This design was run with modified .lib files in place of the original ASAP7 PDK's. Gate delays, capacitances and power were changed (see the excerpt below), so these are not the results of the original ASAP7. The PDK's .lef, .gds and wire RC files are unchanged.

==> config.mk <==
export PLATFORM = asap7
export DESIGN_NAME = spi_master_ctl
export DESIGN_NICKNAME = d
export VERILOG_FILES = /design/src/rtl/spi_master_ctl.sv
export SDC_FILE = /design/constraint.sdc
export NUM_CORES = 1
export LEC_CHECK = 0
export BC_NLDM_LIB_FILES = /design/modified/asap7sc7p5t_AO_RVT_FF_nldm_211120.lib /design/modified/asap7sc7p5t_INVBUF_RVT_FF_nldm_220122.lib /design/modified/asap7sc7p5t_OA_RVT_FF_nldm_211120.lib /design/modified/asap7sc7p5t_SIMPLE_RVT_FF_nldm_211120.lib /design/modified/asap7sc7p5t_SEQ_RVT_FF_nldm_220123.lib
export BUFFER_PORTS_ARGS = -buffer_cell BUFx3_ASAP7_75t_R
export CAP_MARGIN = 30
export CORE_UTILIZATION = 48
export CORNER = BC
export CTS_CLUSTER_DIAMETER = 15
export DETAILED_ROUTE_END_ITERATION = 8
export PLACE_DENSITY_LB_ADDON = 0.1
export SETUP_SLACK_MARGIN = 10.0
export SLEW_MARGIN = 20
export SYNTH_ARGS = -nofsm -noshare
export SYNTH_HDL_FRONTEND = slang
export SYNTH_HIERARCHICAL = 1
export SYNTH_MINIMUM_KEEP_SIZE = 0
export SYNTH_SLANG_ARGS = --single-unit
export TNS_END_PERCENT = 10
==> constraint.sdc <==
# times in ps, capacitances in fF
create_clock -name clk -period 400 [get_ports clk]
set_input_delay 100 -clock clk [delete_from_list [all_inputs] [get_ports clk]]
set_output_delay 100 -clock clk [all_outputs]
set_load 1 [all_outputs]
==> src/rtl/spi_master_ctl.sv <==
// Memory-mapped SPI master (mode 0, MSB first) with byte-wide TX/RX FIFOs and manual chip-select.
// Define SPI_IRQ_EN to enable the registered level interrupt and the CTRL.IE bit.

module spi_master_fifo #(
    parameter int DEPTH = 4
) (
    input  logic       clk,
    input  logic       rst,
    input  logic       push_i,
    input  logic       pop_i,
    input  logic [7:0] wdata_i,
    output logic [7:0] rdata_o,
    output logic       full_o,
    output logic       empty_o,
    output logic       drop_o
);
    localparam int AW = $clog2(DEPTH);
    localparam logic [AW-1:0] PTR_ONE  = AW'(1);
    localparam logic [AW:0]   CNT_ONE  = (AW+1)'(1);
    localparam logic [AW:0]   CNT_FULL = (AW+1)'(DEPTH);

    logic [7:0]    mem_q [DEPTH];
    logic [AW-1:0] wr_ptr_q, rd_ptr_q;
    logic [AW:0]   count_q;
    logic          do_push, do_pop;

    assign full_o  = (count_q == CNT_FULL);
    assign empty_o = (count_q == '0);
    // A full FIFO still accepts a push when a pop frees a slot in the same cycle.
    assign do_pop  = pop_i & ~empty_o;
    assign do_push = push_i & (~full_o | do_pop);
    assign drop_o  = push_i & ~do_push;
    assign rdata_o = mem_q[rd_ptr_q];

    always_ff @(posedge clk) begin
        if (rst) begin
            wr_ptr_q <= '0;
            rd_ptr_q <= '0;
            count_q  <= '0;
        end else begin
            if (do_push) wr_ptr_q <= wr_ptr_q + PTR_ONE;
            if (do_pop)  rd_ptr_q <= rd_ptr_q + PTR_ONE;
            case ({do_push, do_pop})
                2'b10:   count_q <= count_q + CNT_ONE;
                2'b01:   count_q <= count_q - CNT_ONE;
                default: ;
            endcase
        end
    end

    // NOTE: storage is deliberately not reset; the pointers alone define which entries are valid.
    always_ff @(posedge clk) begin
        if (do_push) mem_q[wr_ptr_q] <= wdata_i;
    end
endmodule

module spi_master_ctl #(
    parameter logic [31:0] SPI_BASE_ADDR = 32'h4000_4000,
    parameter int          FIFO_DEPTH    = 4,
    parameter logic [7:0]  DIV_RESET     = 8'd3
) (
    input  logic        clk,
    input  logic        rst,
    input  logic [31:0] mem_addr,
    input  logic [31:0] mem_wdata,
    input  logic        mem_we,
    input  logic        mem_re,
    output logic [31:0] mem_rdata,
    output logic        spi_sclk,
    output logic        spi_mosi,
    input  logic        spi_miso,
    output logic        spi_cs_n,
    output logic        irq
);
    localparam logic [1:0] ST_IDLE = 2'd0;
    localparam logic [1:0] ST_XFER = 2'd1;
    localparam logic [1:0] ST_DONE = 2'd2;

    logic       hit_data, hit_status, hit_ctrl, hit_any;
    logic       we_q, re_q, wr_stb, rd_stb, ctrl_wr, status_wr;
    logic [7:0] div_q, div_d;
    logic       en_q, en_d, cs_q, cs_d, ie_rd;
    logic       tx_ovf_q, tx_ovf_d, rx_ovf_q, rx_ovf_d;
    logic [1:0] state_q, state_d;
    logic [7:0] hp_cnt_q, hp_cnt_d, div_act_q, div_act_d;
    logic [7:0] tx_shift_q, tx_shift_d, rx_shift_q, rx_shift_d;
    logic [2:0] bit_cnt_q, bit_cnt_d;
    logic       sclk_q, sclk_d, mosi_q, mosi_d, busy;
    logic       tx_push, tx_pop, tx_full, tx_empty, tx_drop;
    logic       rx_push, rx_pop, rx_full, rx_empty, rx_drop;
    logic [7:0] tx_head, rx_head;

    assign hit_data   = (mem_addr == SPI_BASE_ADDR);
    assign hit_status = (mem_addr == SPI_BASE_ADDR + 32'h4);
    assign hit_ctrl   = (mem_addr == SPI_BASE_ADDR + 32'h8);
    assign hit_any    = hit_data | hit_status | hit_ctrl;

    // Strobes held for several cycles act only once, on their first cycle.
    assign wr_stb    = mem_we & hit_any & ~we_q;
    assign rd_stb    = mem_re & hit_any & ~re_q;
    assign ctrl_wr   = wr_stb & hit_ctrl;
    assign status_wr = wr_stb & hit_status;
    assign tx_push   = wr_stb & hit_data;
    assign rx_pop    = rd_stb & hit_data;

    assign div_d    = ctrl_wr ? mem_wdata[7:0] : div_q;
    assign en_d     = ctrl_wr ? mem_wdata[8]   : en_q;
    assign cs_d     = ctrl_wr ? mem_wdata[9]   : cs_q;
    assign tx_ovf_d = (tx_ovf_q & ~(status_wr & mem_wdata[6])) | tx_drop;
    assign rx_ovf_d = (rx_ovf_q & ~(status_wr & mem_wdata[5])) | rx_drop;
    assign busy     = (state_q != ST_IDLE);

    spi_master_fifo #(.DEPTH(FIFO_DEPTH)) u_tx_fifo (
        .clk(clk), .rst(rst), .push_i(tx_push), .pop_i(tx_pop), .wdata_i(mem_wdata[7:0]),
        .rdata_o(tx_head), .full_o(tx_full), .empty_o(tx_empty), .drop_o(tx_drop)
    );

    spi_master_fifo #(.DEPTH(FIFO_DEPTH)) u_rx_fifo (
        .clk(clk), .rst(rst), .push_i(rx_push), .pop_i(rx_pop), .wdata_i(rx_shift_q),
        .rdata_o(rx_head), .full_o(rx_full), .empty_o(rx_empty), .drop_o(rx_drop)
    );

    // NOTE: every signal assigned here gets a default first, so no path can infer a latch.
    always_comb begin
        state_d    = state_q;
        hp_cnt_d   = hp_cnt_q;
        div_act_d  = div_act_q;
        bit_cnt_d  = bit_cnt_q;
        sclk_d     = sclk_q;
        mosi_d     = mosi_q;
        tx_shift_d = tx_shift_q;
        rx_shift_d = rx_shift_q;
        tx_pop     = 1'b0;
        rx_push    = 1'b0;
        case (state_q)
            ST_IDLE: begin
                if (en_q && !tx_empty) begin
                    tx_pop     = 1'b1;
                    state_d    = ST_XFER;
                    tx_shift_d = tx_head;
                    mosi_d     = tx_head[7];
                    sclk_d     = 1'b0;
                    hp_cnt_d   = 8'd0;
                    bit_cnt_d  = 3'd0;
                    div_act_d  = div_q;
                end
            end
            ST_XFER: begin
                if (hp_cnt_q == div_act_q) begin
                    // A new DIV is picked up only here, so a half-period is never cut short.
                    hp_cnt_d  = 8'd0;
                    div_act_d = div_q;
                    sclk_d    = ~sclk_q;
                    if (!sclk_q) begin
                        rx_shift_d = {rx_shift_q[6:0], spi_miso};
                    end else if (bit_cnt_q == 3'd7) begin
                        state_d = ST_DONE;
                    end else begin
                        tx_shift_d = {tx_shift_q[6:0], 1'b0};
                        mosi_d     = tx_shift_q[6];
                        bit_cnt_d  = bit_cnt_q + 3'd1;
                    end
                end else begin
                    hp_cnt_d = hp_cnt_q + 8'd1;
                end
            end
            ST_DONE: begin
                rx_push = 1'b1;
                state_d = ST_IDLE;
            end
            default: state_d = ST_IDLE;
        endcase
    end

    // NOTE: sequential state uses non-blocking assignments so every register samples pre-edge values.
    always_ff @(posedge clk) begin
        if (rst) begin
            we_q       <= 1'b0;
            re_q       <= 1'b0;
            div_q      <= DIV_RESET;
            en_q       <= 1'b0;
            cs_q       <= 1'b0;
            tx_ovf_q   <= 1'b0;
            rx_ovf_q   <= 1'b0;
            state_q    <= ST_IDLE;
            hp_cnt_q   <= 8'd0;
            div_act_q  <= DIV_RESET;
            bit_cnt_q  <= 3'd0;
            sclk_q     <= 1'b0;
            mosi_q     <= 1'b0;
            tx_shift_q <= 8'd0;
            rx_shift_q <= 8'd0;
        end else begin
            we_q       <= mem_we & hit_any;
            re_q       <= mem_re & hit_any;
            div_q      <= div_d;
            en_q       <= en_d;
            cs_q       <= cs_d;
            tx_ovf_q   <= tx_ovf_d;
            rx_ovf_q   <= rx_ovf_d;
            state_q    <= state_d;
            hp_cnt_q   <= hp_cnt_d;
            div_act_q  <= div_act_d;
            bit_cnt_q  <= bit_cnt_d;
            sclk_q     <= sclk_d;
            mosi_q     <= mosi_d;
            tx_shift_q <= tx_shift_d;
            rx_shift_q <= rx_shift_d;
        end
    end

`ifdef SPI_IRQ_EN
    logic ie_q, ie_d, irq_q, irq_d;
    logic unused_wdata;
    assign ie_d  = ctrl_wr ? mem_wdata[10] : ie_q;
    assign irq_d = ie_q & (~rx_empty | (tx_empty & ~busy));
    always_ff @(posedge clk) begin
        if (rst) begin
            ie_q  <= 1'b0;
            irq_q <= 1'b0;
        end else begin
            ie_q  <= ie_d;
            irq_q <= irq_d;
        end
    end
    assign ie_rd        = ie_q;
    assign irq          = irq_q;
    assign unused_wdata = ^mem_wdata[31:11];
`else
    logic unused_wdata;
    assign ie_rd        = 1'b0;
    assign irq          = 1'b0;
    assign unused_wdata = ^mem_wdata[31:10];
`endif

    always_comb begin
        mem_rdata = 32'd0;
        if (hit_data) begin
            mem_rdata = {24'd0, rx_empty ? 8'd0 : rx_head};
        end else if (hit_status) begin
            mem_rdata = {25'd0, tx_ovf_q, rx_ovf_q, rx_empty, rx_full, tx_empty, tx_full, busy};
        end else if (hit_ctrl) begin
            mem_rdata = {21'd0, ie_rd, cs_q, en_q, div_q};
        end
    end

    assign spi_sclk = sclk_q;
    assign spi_mosi = mosi_q;
    assign spi_cs_n = ~cs_q;
endmodule

==> asap7_excerpts/config.mk <==
# Some lines of asap7/config.mk
# The design's config.mk overrides what is set with ?=.
export DONT_USE_CELLS          = *x1p*_ASAP7* *xp*_ASAP7*
export DONT_USE_CELLS          += SDF* ICG*
export PLACE_DENSITY ?= 0.60
export MIN_ROUTING_LAYER       ?= M2
export MIN_CLK_ROUTING_LAYER   ?= M4
export MAX_ROUTING_LAYER       ?= M7
==> asap7_excerpts/tech.lef <==
# Some lines of asap7/lef/asap7_tech_1x_201209.lef
LAYER M1
  TYPE ROUTING ;
  DIRECTION VERTICAL ;
  PITCH 0.036 ;
  WIDTH 0.018 ;
END M1
LAYER M2
  TYPE ROUTING ;
  DIRECTION HORIZONTAL ;
  WIDTH 0.018 ;
  PITCH 0.045 0.036 ;
END M2
LAYER M3
  TYPE ROUTING ;
  DIRECTION VERTICAL ;
  PITCH 0.036 ;
  WIDTH 0.018 ;
END M3
LAYER M4
  TYPE ROUTING ;
  DIRECTION HORIZONTAL ;
  PITCH 0.048 ;
  WIDTH 0.024 ;
END M4
LAYER M5
  TYPE ROUTING ;
  DIRECTION VERTICAL ;
  PITCH 0.048 ;
  WIDTH 0.024 ;
END M5
LAYER M6
  TYPE ROUTING ;
  DIRECTION HORIZONTAL ;
  PITCH 0.064 ;
  WIDTH 0.032 ;
END M6
LAYER M7
  TYPE ROUTING ;
  DIRECTION VERTICAL ;
  PITCH 0.064 ;
  WIDTH 0.032 ;
  TYPE ROUTING ;
  DIRECTION VERTICAL ;
END M7
# Some lines of asap7/lef/asap7sc7p5t_28_R_1x_220121a.lef
SITE asap7sc7p5t
  CLASS CORE ;
  SIZE 0.054 BY 0.270 ;
END asap7sc7p5t
==> asap7_excerpts/setRC.tcl <==
# Some lines of asap7/setRC.tcl
# kohm/um and fF/um, for estimates until the routed wires are extracted.
set_layer_rc -layer M2 -resistance 4.62311E-02 -capacitance 1.84542E-01
set_layer_rc -layer M3 -resistance 3.63251E-02 -capacitance 1.53955E-01
set_layer_rc -layer M4 -resistance 2.03083E-02 -capacitance 1.89434E-01
set_layer_rc -layer M5 -resistance 1.93005E-02 -capacitance 1.71593E-01
set_layer_rc -layer M6 -resistance 1.18619E-02 -capacitance 1.76146E-01
set_layer_rc -layer M7 -resistance 1.25311E-02 -capacitance 1.47030E-01
set_wire_rc -signal -resistance 3.23151E-02 -capacitance 1.73323E-01
set_wire_rc -clock -resistance 5.13971E-02 -capacitance 1.44549E-01
==> asap7_excerpts/modified/cells.lib <==
/* modified .lib (not the original values) */
/* Excerpt of the modified library that the flow read. Cells: for some kinds of gate, the type with
   the most instances after synthesis of run 1. It also covers part of the worst setup path after
   layout of run 1. Delay tables are given for some arcs of that path, cut to the rows and columns
   near its slews and loads. Of an arc's conditions, only those that set its delay on the path are
   kept. The other tables are samples, cut to their first index points. All files have the units and
   conditions of the first. Everything else is left out. */
/* /design/modified/asap7sc7p5t_AO_RVT_FF_nldm_211120.lib (modified) */
library (asap7sc7p5t_AO_RVT_FF_nldm_211120) {
  delay_model : table_lookup;
  capacitive_load_unit (1,ff);
  leakage_power_unit : "1pW";
  time_unit : "1ps";
  voltage_unit : "1V";
  nom_voltage : 0.77;
  lu_table_template (delay_template_7x7_x1) {
    variable_1 : input_net_transition;
    variable_2 : total_output_net_capacitance;
  }
  power_lut_template (power_template_7x7_x1) {
    variable_1 : input_transition_time;
    variable_2 : total_output_net_capacitance;
  }
  cell (AO21x1_ASAP7_75t_R) {
    area : 0.08748;
    leakage_power () {
      value : 77.9143;
    }
    pin (Y) {
      direction : output;
      function : "(A1 * A2) + (B)";
      timing () {
        related_pin : "B";
        timing_sense : positive_unate;
        timing_type : combinational;
        when : "(!A1 * A2)";
        cell_rise (delay_template_7x7_x1) {
          index_1 ("20, 40");
          index_2 ("0.72, 1.44");
          values ( \
            "21.6276, 24.9604", \
            "26.0321, 29.3795" \
          );
        }
      }
      internal_power () {
        related_pin : "B";
        when : "(!A1 * !A2)";
        rise_power (power_template_7x7_x1) {
          index_1 ("5, 10");
          index_2 ("0.72, 1.44");
          values ( \
            "0.114598, 0.119989", \
            "0.109095, 0.113532" \
          );
        }
      }
    }
    pin (A1) {
      direction : input;
      capacitance : 0.520807;
    }
    pin (A2) {
      direction : input;
      capacitance : 0.532705;
    }
    pin (B) {
      direction : input;
      capacitance : 0.532949;
    }
  }
}
/* /design/modified/asap7sc7p5t_INVBUF_RVT_FF_nldm_220122.lib (modified) */
library (asap7sc7p5t_INVBUF_RVT_FF_nldm_211120) {
  lu_table_template (delay_template_7x7_x1) {
    variable_1 : input_net_transition;
    variable_2 : total_output_net_capacitance;
  }
  power_lut_template (power_template_7x7_x1) {
    variable_1 : input_transition_time;
    variable_2 : total_output_net_capacitance;
  }
  cell (BUFx2_ASAP7_75t_R) {
    area : 0.0729;
    leakage_power () {
      value : 73.9318;
    }
    pin (Y) {
      direction : output;
      function : "A";
      internal_power () {
        related_pin : "A";
        rise_power (power_template_7x7_x1) {
          index_1 ("5, 10");
          index_2 ("1.44, 2.88");
          values ( \
            "0.209536, 0.219098", \
            "0.203264, 0.21159" \
          );
        }
      }
    }
    pin (A) {
      direction : input;
      capacitance : 0.386618;
    }
  }
  cell (BUFx3_ASAP7_75t_R) {
    area : 0.08748;
    pin (Y) {
      direction : output;
      function : "A";
      timing () {
        related_pin : "A";
        timing_sense : positive_unate;
        timing_type : combinational;
        cell_rise (delay_template_7x7_x1) {
          index_1 ("10, 20, 40");
          index_2 ("1.44, 2.88");
          values ( \
            "13.2591, 14.9254", \
            "15.9838, 17.67", \
            "19.591, 21.3398" \
          );
        }
      }
    }
    pin (A) {
      direction : input;
      capacitance : 0.464654;
    }
  }
  cell (BUFx6f_ASAP7_75t_R) {
    area : 0.1458;
    pin (Y) {
      direction : output;
      function : "A";
      timing () {
        related_pin : "A";
        timing_sense : positive_unate;
        timing_type : combinational;
        cell_fall (delay_template_7x7_x1) {
          index_1 ("5, 10, 20, 40");
          index_2 ("2.88, 5.76, 11.52");
          values ( \
            "11.7787, 13.4259, 16.194", \
            "13.4988, 15.1339, 17.9225", \
            "16.605, 18.2655, 21.003", \
            "21.0632, 22.8159, 25.6803" \
          );
        }
      }
    }
    pin (A) {
      direction : input;
      capacitance : 0.893217;
    }
  }
  cell (INVx1_ASAP7_75t_R) {
    area : 0.04374;
    leakage_power () {
      value : 43.0534;
    }
    pin (Y) {
      direction : output;
      function : "!A";
      timing () {
        related_pin : "A";
        timing_sense : negative_unate;
        timing_type : combinational;
        cell_rise (delay_template_7x7_x1) {
          index_1 ("5, 10, 20");
          index_2 ("0.72, 1.44, 2.88");
          values ( \
            "6.22915, 8.5977, 13.2357", \
            "8.00181, 10.6146, 15.2317", \
            "10.5105, 13.9811, 19.4499" \
          );
        }
      }
    }
    pin (A) {
      direction : input;
      capacitance : 0.608507;
    }
  }
}
/* /design/modified/asap7sc7p5t_OA_RVT_FF_nldm_211120.lib (modified) */
library (asap7sc7p5t_OA_RVT_FF_nldm_211120) {
  lu_table_template (delay_template_7x7_x1) {
    variable_1 : input_net_transition;
    variable_2 : total_output_net_capacitance;
  }
  cell (OA211x2_ASAP7_75t_R) {
    area : 0.11664;
    leakage_power () {
      value : 78.0077;
    }
    pin (Y) {
      direction : output;
      function : "(A1 * B * C) + (A2 * B * C)";
      timing () {
        related_pin : "A1";
        timing_sense : positive_unate;
        timing_type : combinational;
        cell_rise (delay_template_7x7_x1) {
          index_1 ("5, 10");
          index_2 ("1.44, 2.88");
          values ( \
            "24.7795, 28.4717", \
            "26.5967, 30.1664" \
          );
        }
      }
    }
    pin (A1) {
      direction : input;
      capacitance : 0.400463;
    }
    pin (A2) {
      direction : input;
      capacitance : 0.42211;
    }
    pin (B) {
      direction : input;
      capacitance : 0.323393;
    }
    pin (C) {
      direction : input;
      capacitance : 0.330973;
    }
  }
}
/* /design/modified/asap7sc7p5t_SIMPLE_RVT_FF_nldm_211120.lib (modified) */
library (asap7sc7p5t_SIMPLE_RVT_FF_nldm_250407) {
  lu_table_template (delay_template_7x7) {
    variable_1 : input_net_transition;
    variable_2 : total_output_net_capacitance;
  }
  cell (AND3x1_ASAP7_75t_R) {
    area : 0.08748;
    cell_leakage_power : 68.3512;
    leakage_power () {
      value : 68.3512;
    }
    pin (Y) {
      direction : output;
      function : "(A * B * C)";
      timing () {
        related_pin : "A";
        timing_sense : positive_unate;
        timing_type : combinational;
        cell_rise (delay_template_7x7) {
          index_1 ("5, 10, 20");
          index_2 ("0.72, 1.44, 2.88");
          values ( \
            "16.5154, 19.1996, 23.783", \
            "17.8321, 20.5013, 25.0776", \
            "20.442, 23.1253, 27.716" \
          );
        }
      }
    }
    pin (A) {
      direction : input;
      capacitance : 0.529191;
    }
    pin (B) {
      direction : input;
      capacitance : 0.496082;
    }
    pin (C) {
      direction : input;
      capacitance : 0.522788;
    }
  }
  cell (NAND2x1_ASAP7_75t_R) {
    area : 0.08748;
    cell_leakage_power : 59.8787;
    leakage_power () {
      value : 59.8787;
    }
    pin (Y) {
      direction : output;
      function : "(!A) + (!B)";
      timing () {
        related_pin : "A";
        timing_sense : negative_unate;
        timing_type : combinational;
        cell_rise (delay_template_7x7) {
          index_1 ("5, 10");
          index_2 ("0.72, 1.44, 2.88");
          values ( \
            "9.38348, 11.8062, 16.5157", \
            "11.3667, 13.8039, 18.5454" \
          );
        }
      }
    }
    pin (A) {
      direction : input;
      capacitance : 0.798445;
    }
    pin (B) {
      direction : input;
      capacitance : 0.799607;
    }
  }
  cell (NOR2x1_ASAP7_75t_R) {
    area : 0.08748;
    cell_leakage_power : 38.0745;
    leakage_power () {
      value : 38.0745;
    }
    pin (Y) {
      direction : output;
      function : "(!A * !B)";
      timing () {
        related_pin : "B";
        timing_sense : negative_unate;
        timing_type : combinational;
        cell_rise (delay_template_7x7) {
          index_1 ("10, 20");
          index_2 ("1.44, 2.88");
          values ( \
            "15.0882, 21.1931", \
            "19.044, 26.1894" \
          );
        }
      }
    }
    pin (A) {
      direction : input;
      capacitance : 1.10033;
    }
    pin (B) {
      direction : input;
      capacitance : 1.11523;
    }
  }
  cell (OR3x1_ASAP7_75t_R) {
    area : 0.08748;
    cell_leakage_power : 54.605;
    leakage_power () {
      value : 54.605;
    }
    pin (Y) {
      direction : output;
      function : "(A) + (B) + (C)";
    }
    pin (A) {
      direction : input;
      capacitance : 0.581789;
    }
    pin (B) {
      direction : input;
      capacitance : 0.545736;
    }
    pin (C) {
      direction : input;
      capacitance : 0.575179;
    }
  }
  cell (OR4x1_ASAP7_75t_R) {
    area : 0.10206;
    pin (Y) {
      direction : output;
      function : "(A) + (B) + (C) + (D)";
      timing () {
        related_pin : "D";
        timing_sense : positive_unate;
        timing_type : combinational;
        cell_fall (delay_template_7x7) {
          index_1 ("5, 10");
          index_2 ("0.72, 1.44");
          values ( \
            "30.3181, 33.7426", \
            "31.2642, 34.6861" \
          );
        }
      }
    }
    pin (A) {
      direction : input;
      capacitance : 0.584668;
    }
    pin (B) {
      direction : input;
      capacitance : 0.546144;
    }
    pin (C) {
      direction : input;
      capacitance : 0.544977;
    }
    pin (D) {
      direction : input;
      capacitance : 0.561094;
    }
  }
  cell (OR5x1_ASAP7_75t_R) {
    area : 0.11664;
    pin (Y) {
      direction : output;
      function : "(A) + (B) + (C) + (D) + (E)";
      timing () {
        related_pin : "A";
        timing_sense : positive_unate;
        timing_type : combinational;
        cell_fall (delay_template_7x7) {
          index_1 ("10, 20");
          index_2 ("1.44, 2.88");
          values ( \
            "34.5124, 40.6417", \
            "37.4981, 43.6143" \
          );
        }
      }
      timing () {
        related_pin : "B";
        timing_sense : positive_unate;
        timing_type : combinational;
        cell_fall (delay_template_7x7) {
          index_1 ("20, 40");
          index_2 ("0.72, 1.44");
          values ( \
            "36.4683, 40.2441", \
            "41.2913, 45.119" \
          );
        }
      }
    }
    pin (A) {
      direction : input;
      capacitance : 0.504933;
    }
    pin (B) {
      direction : input;
      capacitance : 0.465005;
    }
    pin (C) {
      direction : input;
      capacitance : 0.463222;
    }
    pin (D) {
      direction : input;
      capacitance : 0.463583;
    }
    pin (E) {
      direction : input;
      capacitance : 0.499868;
    }
  }
  cell (TIELOx1_ASAP7_75t_R) {
    area : 0.04374;
    cell_leakage_power : 1.86036;
    leakage_power () {
      value : 1.86036;
    }
    pin (L) {
      direction : output;
      function : "0";
    }
  }
  cell (XNOR2x2_ASAP7_75t_R) {
    area : 0.16038;
    cell_leakage_power : 95.7063;
    leakage_power () {
      value : 95.7063;
    }
    pin (Y) {
      direction : output;
      function : "(A * B) + (!A * !B)";
      timing () {
        related_pin : "A";
        timing_sense : non_unate;
        timing_type : combinational;
        cell_rise (delay_template_7x7) {
          index_1 ("5, 10");
          index_2 ("1.44, 2.88");
          values ( \
            "30.0662, 33.3539", \
            "31.7415, 35.0371" \
          );
        }
      }
    }
    pin (A) {
      direction : input;
      capacitance : 0.963194;
    }
    pin (B) {
      direction : input;
      capacitance : 0.902763;
    }
  }
}
/* /design/modified/asap7sc7p5t_SEQ_RVT_FF_nldm_220123.lib (modified) */
library (asap7sc7p5t_SEQ_RVT_FF_nldm_220123) {
  lu_table_template (delay_template_7x7) {
    variable_1 : input_net_transition;
    variable_2 : total_output_net_capacitance;
  }
  power_lut_template (passive_power_template_7x1) {
    variable_1 : input_transition_time;
  }
  cell (DFFHQNx1_ASAP7_75t_R) {
    area : 0.2916;
    leakage_power () {
      value : 106.996;
    }
    pin (QN) {
      direction : output;
      function : "IQN";
      timing () {
        related_pin : "CLK";
        timing_sense : non_unate;
        timing_type : rising_edge;
        cell_rise (delay_template_7x7) {
          index_1 ("5, 10, 20");
          index_2 ("0.72, 1.44, 2.88");
          values ( \
            "35.7802, 39.3114, 45.0849", \
            "37.4475, 40.9365, 46.7165", \
            "40.1652, 43.6985, 49.4709" \
          );
        }
      }
    }
    pin (CLK) {
      direction : input;
      capacitance : 0.454149;
      internal_power () {
        when : "(!D * !QN)";
        fall_power (passive_power_template_7x1) {
          index_1 ("5, 10, 20");
          values ( \
            "0.788333, 0.78197, 0.776306" \
          );
        }
      }
    }
    pin (D) {
      direction : input;
      capacitance : 0.540574;
    }
    ff (IQN,IQNN) {
      clocked_on : "CLK";
      next_state : "!D";
    }
  }
}
The following results are with the modified .lib, not the original.
After elaboration in Yosys (flattened, before gate mapping)
Memory sizes are Yosys's and may differ from the RTL's. A register that Yosys moved wholly into a read port is not among the register bits.
Index checks and enable logic that the tools add are counted.
{ "classes": {"n_addsub": 10, "n_eq_ne": 18, "mux": 46, "bitwise_logic": 36, "n_reduce_logical": 14} }
{ "ops": {"columns": ["cell", "n"], "rows": [
  ["== test 32 x 31 -> 1 bit (second input constant)", 3],
  ["2-to-1 mux 8 bit", 5],
  ["one-hot mux 8 bit (2 select lines)", 2],
  ["2-to-1 mux 10 bit", 3],
  ["2-to-1 mux 7 bit", 4],
  ["bitwise AND 1 bit", 18],
  ["one-hot mux 3 bit (2 select lines)", 3],
  ["2-to-1 mux 2 bit", 8],
  ["one-hot mux 7 bit (2 select lines)", 1],
  ["2-to-1 mux 1 bit", 13],
  ["2-to-1 mux 3 bit", 4],
  ["NOT 1 bit", 12],
  ["inequality test 2 bit (second input constant)", 5],
  ["adder 3 x 1 -> 3 bit (second input constant)", 3],
  ["== test 3 bit (second input constant)", 3],
  ["adder 2 x 1 -> 2 bit (second input constant)", 4],
  ["adder 8 x 1 -> 8 bit (second input constant)", 1],
  ["== test 8 bit", 1],
  ["nonzero test 2 bit", 4],
  ["== test 2 x 1 -> 1 bit (second input constant)", 3],
  ["== test 2 bit (second input constant)", 3],
  ["logical NOT 3 bit", 2],
  ["OR 1 bit", 6],
  ["AND reduction 3 bit", 2],
  ["other kinds (9)", 11]
]} }
{ "word_totals": {"reg_bits": 66, "mem_bits_rw": 64, "input_bits": 69, "out_inout_bits": 36, "word_cells": 147, "memories": 2} }
{ "memory_table": {"columns": ["name", "depth", "width", "read_ports", "rd_clocked_by_memory_dff", "write_ports", "line_no", "source"], "rows": [
  ["u_rx_fifo.mem_q", 4, 8, 1, 1, 1, "22", "logic [7:0] mem_q [DEPTH];"],
  ["u_tx_fifo.mem_q", 4, 8, 1, 1, 1, "22", null]
]} }

Depth between registers and ports, before layout
Gate-level depths: netlist of run 1.
{ "depth": {"ltp_word": 12, "depth_mapped": 12, "depth_no_buf": 9} }

Modules after synthesis
The synthesis of run 1 kept the hierarchy.
{ "modules_own_cells": {"columns": ["mod", "instances", "cells_per_inst", "area_each_um2", "seq_area_each_um2"], "rows": [
  ["spi_master_fifo", 2, 248, 29.422, 11.956],
  ["spi_master_ctl", 1, 393, 46.131, 15.163]
]} }

Least setup slack after synthesis of run 1
OpenSTA, ideal clock, no wires.
{ "synth_path": {"path_type": "input port to output port", "startpoint": "input port mem_addr[23]", "endpoint": "output port mem_rdata[1]", "arrival_time_ps": 282.5, "required_time_ps": 300.0, "path_slack_ps": 17.5, "cell_stages": 6, "n_path_buf": 1, "cell_sequence": "OR4x1 OR5x1 OR5x1 BUFx3 NOR2x1 AO221x1"} }
{ "synth_via": {"elab_chain_cells": 4, "elab_cells_between_ends": 6, "cone_classes": "3 x eq/ne; 3 x mux"} }
{ "synth_lines": {"columns": ["element", "line_no", "source"], "rows": [
  ["start: declaration", "64", "input logic [31:0] mem_addr,"],
  ["== test 32 x 31 -> 1 bit", "95", "assign hit_ctrl = (mem_addr == SPI_BASE_ADDR + 32'h8);"],
  ["2-to-1 mux 10 bit", "242", "end else if (hit_ctrl) begin"],
  ["2-to-1 mux 10 bit", "240", "end else if (hit_status) begin"],
  ["2-to-1 mux 10 bit (*)", "238", "if (hit_data) begin"],
  ["end: declaration", "68", "output logic [31:0] mem_rdata,"]
]} }
Mark *: on every way between the ends. The rest lies on a longest branch, timed or not.

Final worst setup path of run 1
{ "layout_path": {"startpoint": "input port mem_addr[15]", "endpoint": "output port mem_rdata[7]"} }
The elaborated chain is that of the path after synthesis.

Cells and area after synthesis of run 1, for the excerpt's cell types
{ "synth_cells_by_type": {"columns": ["lib_cell", "n", "total_area_um2"], "rows": [
  ["DFFHQNx1", 134, 39.074],
  ["INVx1", 130, 5.686],
  ["AO21x1", 110, 9.623],
  ["BUFx2", 80, 5.832],
  ["AND3x1", 57, 4.986],
  ["NAND2x1", 51, 4.461],
  ["OR3x1", 39, 3.412],
  ["OA211x2", 36, 4.199],
  ["NOR2x1", 28, 2.449],
  ["OR4x1", 27, 2.756],
  ["BUFx3", 13, 1.137],
  ["XNOR2x2", 10, 1.604],
  ["BUFx6f", 9, 1.312],
  ["OR5x1", 7, 0.816],
  ["TIELOx1", 1, 0.044],
  ["other types (16)", 157, 17.583],
  ["total", 889, 104.976]
]} }

Worst setup path after layout of run 1, arc by arc
Extracted parasitics: loads include the wires, and delays are computed at the effective capacitance, not at the whole load.
{ "layout_path_start": {"path_type": "input port to output port", "port_arrival_ps": 100.0} }
{ "layout_path_arcs": {"columns": ["lib_cell", "arc", "edge_in_out", "wire_delay_in_ps", "in_slew_ps", "load_fF", "cell_delay_ps"], "rows": [
  ["BUFx6f", "A->Y", "fall->fall", 0.1, 0.2, 0.70, 8.9],
  ["OR4x1", "D->Y", "fall->fall", 0.1, 4.0, 0.63, 29.7],
  ["OR5x1", "A->Y", "fall->fall", 0.1, 11.0, 2.50, 39.1],
  ["OR5x1", "B->Y", "fall->fall", 0.3, 25.4, 1.07, 39.6],
  ["BUFx6f", "A->Y", "fall->fall", 0.1, 15.9, 11.45, 18.4],
  ["NOR2x1", "B->Y", "fall->rise", 3.0, 17.1, 1.64, 18.8],
  ["AO21x1", "B->Y", "rise->rise", 0.3, 24.6, 0.65, 22.3],
  ["BUFx3", "A->Y", "rise->rise", 0.1, 11.2, 1.16, 13.2]
]} }
{ "layout_capture": {"arrival_time_ps": 293.9, "required_time_ps": 300.0, "path_slack_ps": 6.1} }

The following results are with the modified .lib, not the original.
==> impl_metrics.csv, run 1 <==
group,metric,value,unit
logic_synthesis,synth_comb_area_leader,"simple AND/OR/NAND/NOR gates",
worst_setup_path,cp-end-kind,"output port",
logic_synthesis,synth-xor-area-share,0.0183,
timing,finalCritPeriodShare,0.985,
placement,postPlaceCellArea,108,sq um
global_route,grt_pass1_wl,3370,um
detailed_routing,ant_nets,0,
global_route,grt_max_degree,31,
worst_setup_path,worstSetupStartpointType,"input pin",
detailed_routing,drtIter0Drc,143,
detailed_routing,wl_m4,151,um
timing,slew_viol_final,0,
floorplanning,dieHeight,16.8,um
clock_network,clkSinkCount,134,
timing,max_freq,2540,MHz
timing,rsz0062_at_grt,"yes",
floorplanning,rows,54,
pwr,p_leak,66.5,nW
clock_network,clk_latency,58,ps
finish,drive_gt1_frac,0.249,
pwr,power_density,9280,nW/um^2
floorplanning,ioPinCount,105,
logic_synthesis,synthAdderAreaFrac,0,
detailed_routing,drc_errors,0,
timing,worst_slew_pin_slew,182,ps
detailed_routing,routed_wl,2150,um
clock_network,clk_pin_slew,12,ps
clock_network,cts_htree_levels,4,
logic_synthesis,ys_warn_count,34,
floorplanning,start_util,0.488,
logic_synthesis,synth-simple-area-share,0.237,
timing,relSlewSlack,0.432,
worst_setup_path,criticalPathCategory,"input pin to output port",
logic_synthesis,async_flop_share,0,
finish,finish.instance_area,115,sq um
clock_network,clk_path_buf_depth,2,
detailed_routing,vias,7429,
logic_synthesis,synth_compound_area_frac,0.234,
floorplanning,die_width,16.8,um
logic_synthesis,ys_ff_latch,134,
hold_path,hp-class,"register to register",
worst_setup_path,cp.required,300,ps
logic_synthesis,synth.avg_cell_area,0.118,sq um
timing,period_minus_slack,394,ps
clock_network,cts_root_buffer,"BUFx4",
floorplanning,die_area,282,sq um
detailed_routing,viasPerCell,7.18,
pwr,irDropWorstVdd,3.34,mV
logic_synthesis,synthTopCellsByCount,"DFFHQNx1, INVx1, AO21x1, BUFx2, AND3x1",
run,max-cap-violations,0,
logic_synthesis,synthTopCellsByArea,"DFFHQNx1, AO21x1, BUFx2, INVx1, AND3x1",
logic_synthesis,synth_top_area_frac,0.372,
run_status,status,"complete, no violations",
logic_synthesis,yosys_most_used_dff,"DFFHQNx1",
detailed_routing,m2_length,857,um
floorplanning,fp.coreArea,215,sq um
detailed_routing,dr.pass1.iters,4,
placement,io_buffers,59,
worst_setup_path,worstPathArrival,294,ps
finish,syn_to_final_growth,9.32,%
timing,clock_skew,7.21,ps
timing,setup_violations,0,
placement,dp_hpwl,1590,um
pwr,p_total,1.06,mW
global_route,grt_pass1_vias,6944,
clock_network,tritoncts,"built",
placement,gp_congestion,0.557,
logic_synthesis,yosysMostFrequentCell,"DFFHQNx1",
detailed_routing,wl_per_cell,2.07,um
detailed_routing,route.m3.wl,1070,um
finish,fillers,1210,
global_route,grt_use_total,0.0922,
worst_setup_path,critPathMaxFanout,10,
global_route,overflow,0,
finish,nets,983,
logic_synthesis,ys_seq_area_frac,0.372,
finish,antenna_cells,0,
logic_synthesis,ys_types,31,
logic_synthesis,syn_area,105,sq um
logic_synthesis,postSynthCellCount,889,
timing,hold_viol,0,
clock_network,cts_buffers,17,
logic_synthesis,synth_top_area_cell,"DFFHQNx1",
## cell families (layout without fill, tap and decap cells)
family / after synthesis / in the layout
AND/OR/NAND/NOR: 269 / 269
buffers and inverters: 240 / 256
AO/OA/AOI/OAI: 233 / 233
flip-flops: 134 / 134
XOR/XNOR: 12 / 12
other: 1 / 23
## through the flow
step           cells  hold WS, ps   util  setup slack, ps  setup TNS [ps]
2_1_floorplan    911         45.6      -             17.5               0
5_1_grt         1035         49.1  0.534           -0.381          -0.709
6_report        1035         47.6  0.534             6.07               0
4_1_cts         1035         48.2  0.532             5.72               0
3_3_place_gp    1002         47.5  0.504            -1.36           -5.10
3_5_place_dp    1002         47.6  0.504            -3.79           -21.8
## layout make-up
type                       instances  area [sq um]  share of cell area
sequential                       134          39.1               0.341
tap                              108          3.15              0.0274
multi-input combinational        514          51.4               0.448
inverter                         136          6.04              0.0526
clock inverter                    14          2.04              0.0178
timing repair buffer              88          8.25              0.0719
clock buffer                      18          3.81              0.0332
tie                               23          1.01             0.00877
## worst max-delay path: stages
cell and delay [ps]:
BUFx6f 9, OR4x1 30, OR5x1 39, OR5x1 40, BUFx6f 18, NOR2x1 19, AO21x1 22, BUFx3 13
## flip-flops by register name, indices dropped and copies added, names as in the netlist, 2 cells and up, named ones only
name and cells:
div_act_q 8, u_tx_fifo/count_q 3, div_q 8, u_tx_fifo/wr_ptr_q 2, u_rx_fifo/count_q 3, u_rx_fifo/mem_q 32
u_tx_fifo/mem_q 32, state_q 2, tx_shift_q 7, u_tx_fifo/rd_ptr_q 2, bit_cnt_q 3, u_rx_fifo/wr_ptr_q 2
hp_cnt_q 8, u_rx_fifo/rd_ptr_q 2, rx_shift_q 8
## per-layer routing
| metal | global-route usage | part of all wire | up-vias |
|---|---|---|---|
| M2 | 0.211 | 0.40 | 3997 |
| M3 | 0.187 | 0.50 | 357 |
| M4 | 0.0273 | 0.070 | 73 |
| M1 | - | - | 3002 |
| M7 | 0 | 0 | - |
| M5 | 0.0232 | 0.030 | 0 |
| M6 | 0 | 0 | 0 |
## path summary, 6_finish.rpt
check | to | depth (start not counted) | startpoint | slack [ps]
worst max register to register | u_tx_fifo/mem_q[3][1]$_DFFE_PP_ | 7 | u_tx_fifo/count_q[2]$_SDFFE_PP0P_ | 78
worst min register to register | register | 2 | u_tx_fifo/rd_ptr_q[0]$_SDFFE_PP0P_ | 48
worst max-delay path | mem_rdata[7] | 8 | mem_addr[15] | 6
worst min-delay path | register | 2 | u_tx_fifo/rd_ptr_q[0]$_SDFFE_PP0P_ | 48
## power by group
part	total, mW	internal [mW]	switching [mW]
Clock	0.489	0.274	0.215
Sequential	0.546	0.546	0.0000000000914
Combinational	0.0293	0.0136	0.0156
## what timing repair did
item	CTS	global route
gates resized for setup	2	11
pin swaps	4	3
setup buffers	1	0
setup endpoints to repair	10	10
hold buffers	0	0
## cell usage in the layout, fill, tap and decap left out, types with 15 or more instances in the layout
cell / netlist / final
OA211x2: 36 / 36
OR4x1: 27 / 27
AND3x1: 57 / 57
TIELOx1: 1 / 23
AND4x1: 36 / 35
INVx1: 130 / 130
BUFx10: 0 / 16
OR3x1: 39 / 39
OAI21x1: 15 / 15
AO21x1: 110 / 110
OA21x2: 30 / 30
DFFHQNx1: 134 / 133
NAND2x1: 51 / 51
BUFx3: 13 / 78
NOR2x1: 28 / 28
AOI21x1: 23 / 23
No activity file was read; power rests on OpenSTA's default activity.
==> run 2, diff against run 1 <==
--- a/config.mk
+++ b/config.mk
@@ -10,7 +10,7 @@
 export CAP_MARGIN = 30
 export CORE_UTILIZATION = 48
 export CORNER = BC
-export CTS_CLUSTER_DIAMETER = 15
+export CTS_CLUSTER_DIAMETER = 50
 export DETAILED_ROUTE_END_ITERATION = 8
 export PLACE_DENSITY_LB_ADDON = 0.1
 export SETUP_SLACK_MARGIN = 10.0
==> constraint.sdc (replaced) <==
# times in ps, capacitances in fF
create_clock -name clk -period 510 [get_ports clk]
set_input_delay 127.5 -clock clk [delete_from_list [all_inputs] [get_ports clk]]
set_output_delay 127.5 -clock clk [all_outputs]
set_load 2 [all_outputs]
The following results are with the modified .lib, not the original.
==> impl_metrics.csv, run 2 (same netlist as run 1, synthesis figures left out) <==
group,metric,value,unit
finish,fillers,1132,
floorplanning,die_width,16.8,um
pwr,power.internal,0.723,mW
timing,layout_setup_ws,22.3,ps
timing,slew_viol_final,0,
clock_network,clk_latency,59,ps
detailed_routing,routed_wl,2110,um
finish,syn_to_final_growth,7.43,%
timing,max_freq,2050,MHz
timing,period_minus_slack,488,ps
clock_network,clk_pin_slew,11,ps
global_route,grt_pass1_vias,6842,
finish,nets,961,
floorplanning,die_area,282,sq um
placement,dp_hpwl,1550,um
detailed_routing,ant_nets,0,
pwr,netSwitchingPower,0.174,mW
floorplanning,rows,54,
timing,fin_setup_tns,0,ps
floorplanning,fp.coreArea,215,sq um
pwr,p_leak,64.1,nW
timing,clock_skew,8.55,ps
pwr,pwr-share-clk,0.496,
clock_network,clk_path_buf_depth,2,
run_status,status,"complete, no violations",
finish,final_common_cell,"DFFHQNx1",
timing,rsz0062_at_grt,"no",
run,max-cap-violations,0,
detailed_routing,drc_errors,0,
detailed_routing,wl_per_cell,2.08,um
floorplanning,dieHeight,16.8,um
worst_setup_path,worstPathArrival,360,ps
global_route,grt_max_degree,40,
global_route,overflow,0,
placement,io_buffers,59,
worst_setup_path,cp-end-kind,"output port",
worst_setup_path,worstSetupStartpointType,"input pin",
pwr,power_density,7960,nW/um^2
detailed_routing,drtIter0Drc,230,
clock_network,clkSinkCount,134,
floorplanning,ioPinCount,105,
detailed_routing,viasPerCell,7.25,
clock_network,cts_root_buffer,"BUFx4",
timing,finalCritPeriodShare,0.956,
clock_network,tritoncts,"built",
pwr,pwr-share-seq,0.478,
floorplanning,start_util,0.488,
worst_setup_path,critPathMaxFanout,22,
timing,worst_slew_pin_slew,188,ps
timing,hold_viol,0,
clock_network,hold_buffers,0,
global_route,grt_use_total,0.0906,
detailed_routing,vias,7341,
timing,setup_violations,0,
clock_network,cts_buffers,17,
pwr,comb_power_share,0.026,
finish,drive_gt1_frac,0.229,
placement,pre_cts_ws,24.2,ps
finish,reg_top3,"u_rx_fifo/mem_q (32), u_tx_fifo/mem_q (32)",
pwr,p_total,0.897,mW
detailed_routing,dr.pass1.iters,4,
clock_network,postCtsSetupBuffers,0,
finish,antenna_cells,0,
hold_path,hp-class,"register to register",
worst_setup_path,criticalPathCategory,"input pin to output port",
worst_setup_path,cp.required,383,ps
pwr,swShare,0.194,
timing,relSlewSlack,0.413,
clock_network,ctsResizeCount,0,
pwr,irDropWorstVdd,3.16,mV
placement,gp_congestion,0.544,
clock_network,cts_htree_levels,4,
finish,mostFrequentLayoutCells,"DFFHQNx1, INVx1, AO21x1",
global_route,grt_pass1_wl,3310,um
[run 2: cell count changes in the layout (fill, tap and decap cells not counted), moves of 2 or more]
cell    before  now
BUFx24       1    4
INVx6        3    1
BUFx6f       9    1
BUFx3       78   66
[run 2: cell type report]
cell class | instances | area (sq um) | area share
multi-input combinational | 514 | 51.3 | 0.455
sequential | 134 | 39.1 | 0.346
inverter | 136 | 6.04 | 0.0535
timing repair buffer | 66 | 5.83 | 0.0517
clock buffer | 22 | 5.21 | 0.0462
tap | 108 | 3.15 | 0.0279
clock inverter | 10 | 1.17 | 0.0103
tie | 23 | 1.01 | 0.00892
[run 2: layer usage]
metal | wire, um | global-route usage | vias to the layer above | share of wire
M2 | 871 | 0.210 | 3937 | 0.41
M7 | 0 | 0 | - | 0
M5 | 66 | 0.0249 | 0 | 0.031
M6 | 0 | 0 | 0 | 0
M4 | 146 | 0.0273 | 65 | 0.069
M3 | 1020 | 0.180 | 381 | 0.48
M1 | - | - | 2958 | -
[run 2: path summary, 6_finish.rpt]
check / slack (ps) / depth (start not counted) / end / startpoint
worst min register to register: 47 / 2 / register / u_tx_fifo/rd_ptr_q[0]$_SDFFE_PP0P_
worst max-delay path: 22 / 7 / mem_rdata[9] / mem_addr[23]
worst max register to register: 163 / 5 / div_act_q[2]$_SDFFE_PP0P_ / state_q[0]$_SDFFE_PP0P_
worst min-delay path: 47 / 2 / register / u_tx_fifo/rd_ptr_q[0]$_SDFFE_PP0P_
[run 2: power by group through the flow]
stage          sequential [mW]  clock, mW  combinational, mW
2_1_floorplan            0.442          0             0.0137
3_3_place_gp             0.442          0             0.0231
3_5_place_dp             0.442          0             0.0233
4_1_cts                  0.429      0.447             0.0233
5_1_grt                  0.428      0.461             0.0246
6_report                 0.429      0.445             0.0233
[run 2: critical path, stage by stage]
cell	delay (ps)
BUFx3	10
OR4x1	30
OR5x1	50
OR5x1	71
BUFx6f	32
NOR2x1	16
BUFx3	17
[run 2: metrics by stage]
| step | util | hold WS [ps] | instance area (sq um) | std cells |
|---|---|---|---|---|
| floorplan | - | 45.6 | 106 | 911 |
| global placement | 0.495 | 47.0 | 106 | 981 |
| detailed placement | 0.495 | 47.8 | 106 | 981 |
| CTS | 0.525 | 48.1 | 113 | 1013 |
| global route | 0.525 | 50.6 | 113 | 1013 |
| finish | 0.525 | 46.9 | 113 | 1013 |
==> run 3, diff against run 2 <==
--- a/config.mk
+++ b/config.mk
@@ -6,12 +6,12 @@
 export NUM_CORES = 1
 export LEC_CHECK = 0
 export BC_NLDM_LIB_FILES = /design/modified/asap7sc7p5t_AO_RVT_FF_nldm_211120.lib /design/modified/asap7sc7p5t_INVBUF_RVT_FF_nldm_220122.lib /design/modified/asap7sc7p5t_OA_RVT_FF_nldm_211120.lib /design/modified/asap7sc7p5t_SIMPLE_RVT_FF_nldm_211120.lib /design/modified/asap7sc7p5t_SEQ_RVT_FF_nldm_220123.lib
-export BUFFER_PORTS_ARGS = -buffer_cell BUFx3_ASAP7_75t_R
 export CAP_MARGIN = 30
 export CORE_UTILIZATION = 48
 export CORNER = BC
 export CTS_CLUSTER_DIAMETER = 50
 export DETAILED_ROUTE_END_ITERATION = 8
+export DONT_BUFFER_PORTS = 1
 export PLACE_DENSITY_LB_ADDON = 0.1
 export SETUP_SLACK_MARGIN = 10.0
 export SLEW_MARGIN = 20
The following results are with the modified .lib, not the original.
==> impl_metrics.csv, run 3 (same netlist as run 1, synthesis figures left out) <==
group,metric,value,unit
run_status,status,"complete, no violations",
timing,rsz0062_at_grt,"no",
detailed_routing,wl_m4,152,um
detailed_routing,dr.pass1.iters,4,
finish,syn_to_final_growth,2.37,%
detailed_routing,ant_nets,0,
floorplanning,die_area,282,sq um
clock_network,clk_latency,55,ps
detailed_routing,vias,7158,
placement,pre_cts_ws,44.9,ps
detailed_routing,m2_length,851,um
finish,antenna_cells,0,
clock_network,tritoncts,"built",
worst_setup_path,cp_cell_sequence,"OR4x1, OR5x1, OR5x1, OAI22x1, AO21x1",
placement,gp_congestion,0.559,
clock_network,cts_buffers,17,
clock_network,ctsResizeCount,0,
timing,setup_violations,0,
floorplanning,die_width,16.8,um
detailed_routing,wl_per_cell,2.22,um
timing,layout_setup_ws,43.7,ps
worst_setup_path,r2r-end,"div_act_q[7]$_SDFFE_PP0P_",
worst_setup_path,ff2ff_path_depth,5,
placement,dp_hpwl,1540,um
global_route,grt_pass1_wl,3310,um
pwr,power_density,8160,nW/um^2
worst_setup_path,critPathMaxFanout,8,
hold_path,min_to,"tx_shift_q[6]$_SDFFE_PP0P_",
clock_network,clkSinkCount,134,
finish,fillers,1117,
clock_network,cts_root_buffer,"BUFx4",
timing,slew_viol_final,0,
floorplanning,dieHeight,16.8,um
worst_setup_path,r2r_slack,169,ps
floorplanning,fp.coreArea,215,sq um
detailed_routing,viasPerCell,7.50,
clock_network,cts_htree_levels,4,
detailed_routing,drc_errors,0,
worst_setup_path,path_common_cell,"OR5x1",
global_route,grt_max_degree,40,
pwr,irDropWorstVdd,2.71,mV
floorplanning,ioPinCount,105,
finish,final_common_cell,"DFFHQNx1",
worst_setup_path,cp.required,383,ps
clock_network,postCtsSetupBuffers,0,
global_route,overflow,0,
finish,mostFrequentLayoutCells,"DFFHQNx1, INVx1, AO21x1",
finish,final_core_util,0.500,
worst_setup_path,timing.rr.start,"state_q[0]$_SDFFE_PP0P_",
timing,relSlewSlack,0.422,
worst_setup_path,max_stage_delay,70,ps
floorplanning,rows,54,
timing,finalCritPeriodShare,0.914,
hold_path,hold_depth,1,
worst_setup_path,cp-end-kind,"output port",
worst_setup_path,worstPathArrival,339,ps
finish,nets,904,
timing,fin_setup_tns,0,ps
global_route,grt_use_total,0.0915,
clock_network,hold_buffers,0,
finish,reg_top3,"u_rx_fifo/mem_q (32), u_tx_fifo/mem_q (32)",
clock_network,clk_pin_slew,11,ps
timing,worst_slew_pin_slew,185,ps
worst_setup_path,criticalPathCategory,"input pin to output port",
finish,finish.instance_area,107,sq um
detailed_routing,route.m3.wl,1040,um
pwr,p_leak,60.4,nW
global_route,grt_pass1_vias,6719,
floorplanning,start_util,0.488,
worst_setup_path,slowest_stage,"OR5x1",
clock_network,clk_path_buf_depth,2,
hold_path,hp-class,"register to register",
run,max-cap-violations,0,
detailed_routing,routed_wl,2120,um
hold_path,hold_start,"tx_shift_q[6]$_SDFFE_PP0P_",
timing,clock_skew,3.42,ps
timing,hold_viol,0,
placement,io_buffers,0,
detailed_routing,drtIter0Drc,139,
timing,period_minus_slack,466,ps
worst_setup_path,worstSetupStartpointType,"input pin",
finish,drive_gt1_frac,0.175,
timing,max_freq,2140,MHz
placement,postPlaceCellArea,101,sq um
==> run 3: cell types whose count changed in the layout (fill, tap and decap cells not counted), sizes merged <==
cell | before | now
CKINVDC | 1 | 0
BUF | 88 | 31
INV | 145 | 144
==> run 3: routing by layer <==
metal | up-vias | share of wire | GRT usage
M6 | 0 | 0 | 0
M1 | 2842 | - | -
M2 | 3889 | 0.40 | 0.206
M7 | - | 0 | 0
M5 | 0 | 0.034 | 0.0255
M3 | 348 | 0.49 | 0.183
M4 | 79 | 0.072 | 0.0323
==> run 3: how the worst max path moves through the flow <==
| stage | start | to | slack, ps | cells past startpoint |
|---|---|---|---|---|
| after floorplan | mem_addr[23] | mem_rdata[1] | 68 | 6 |
| after global placement | mem_addr[23] | mem_rdata[9] | 45 | 6 |
| after detailed placement | mem_addr[23] | mem_rdata[7] | 45 | 5 |
| after CTS | mem_addr[23] | mem_rdata[8] | 45 | 6 |
| after global routing | mem_addr[23] | mem_rdata[7] | 38 | 5 |
| final | mem_addr[23] | mem_rdata[0] | 44 | 5 |
==> run 3: final cells by class <==
| class | count | area [sq um] | share of cell area |
|---|---|---|---|
| clock inverter | 8 | 0.700 | 0.00651 |
| timing repair buffer | 9 | 0.846 | 0.00787 |
| tie | 23 | 1.01 | 0.00936 |
| inverter | 136 | 6.04 | 0.0562 |
| tap | 108 | 3.15 | 0.0293 |
| clock buffer | 22 | 5.35 | 0.0498 |
| multi-input combinational | 514 | 51.3 | 0.477 |
| sequential | 134 | 39.1 | 0.364 |
==> run 3: critical path, delay by kind of cell <==
kind | cells | cell delay, ps
simple gates | 3 | 150
compound gates | 2 | 58
==> run 3: per-stage QoR <==
step | hold slack, ps | power, mW | instances
after CTS | 48.3 | 0.880 | 954
after detailed placement | 47.6 | 0.450 | 924
after global placement | 47.1 | 0.450 | 924
final | 47.7 | 0.877 | 954
after global routing | 50.3 | 0.892 | 954
after floorplan | 45.6 | 0.456 | 911
==> run 3: power by group <==
part	switching, mW	total [mW]	internal [mW]
combinational	0.00679	0.00854	0.00171
clock	0.151	0.440	0.289
sequential	0.0000000000711	0.429	0.429
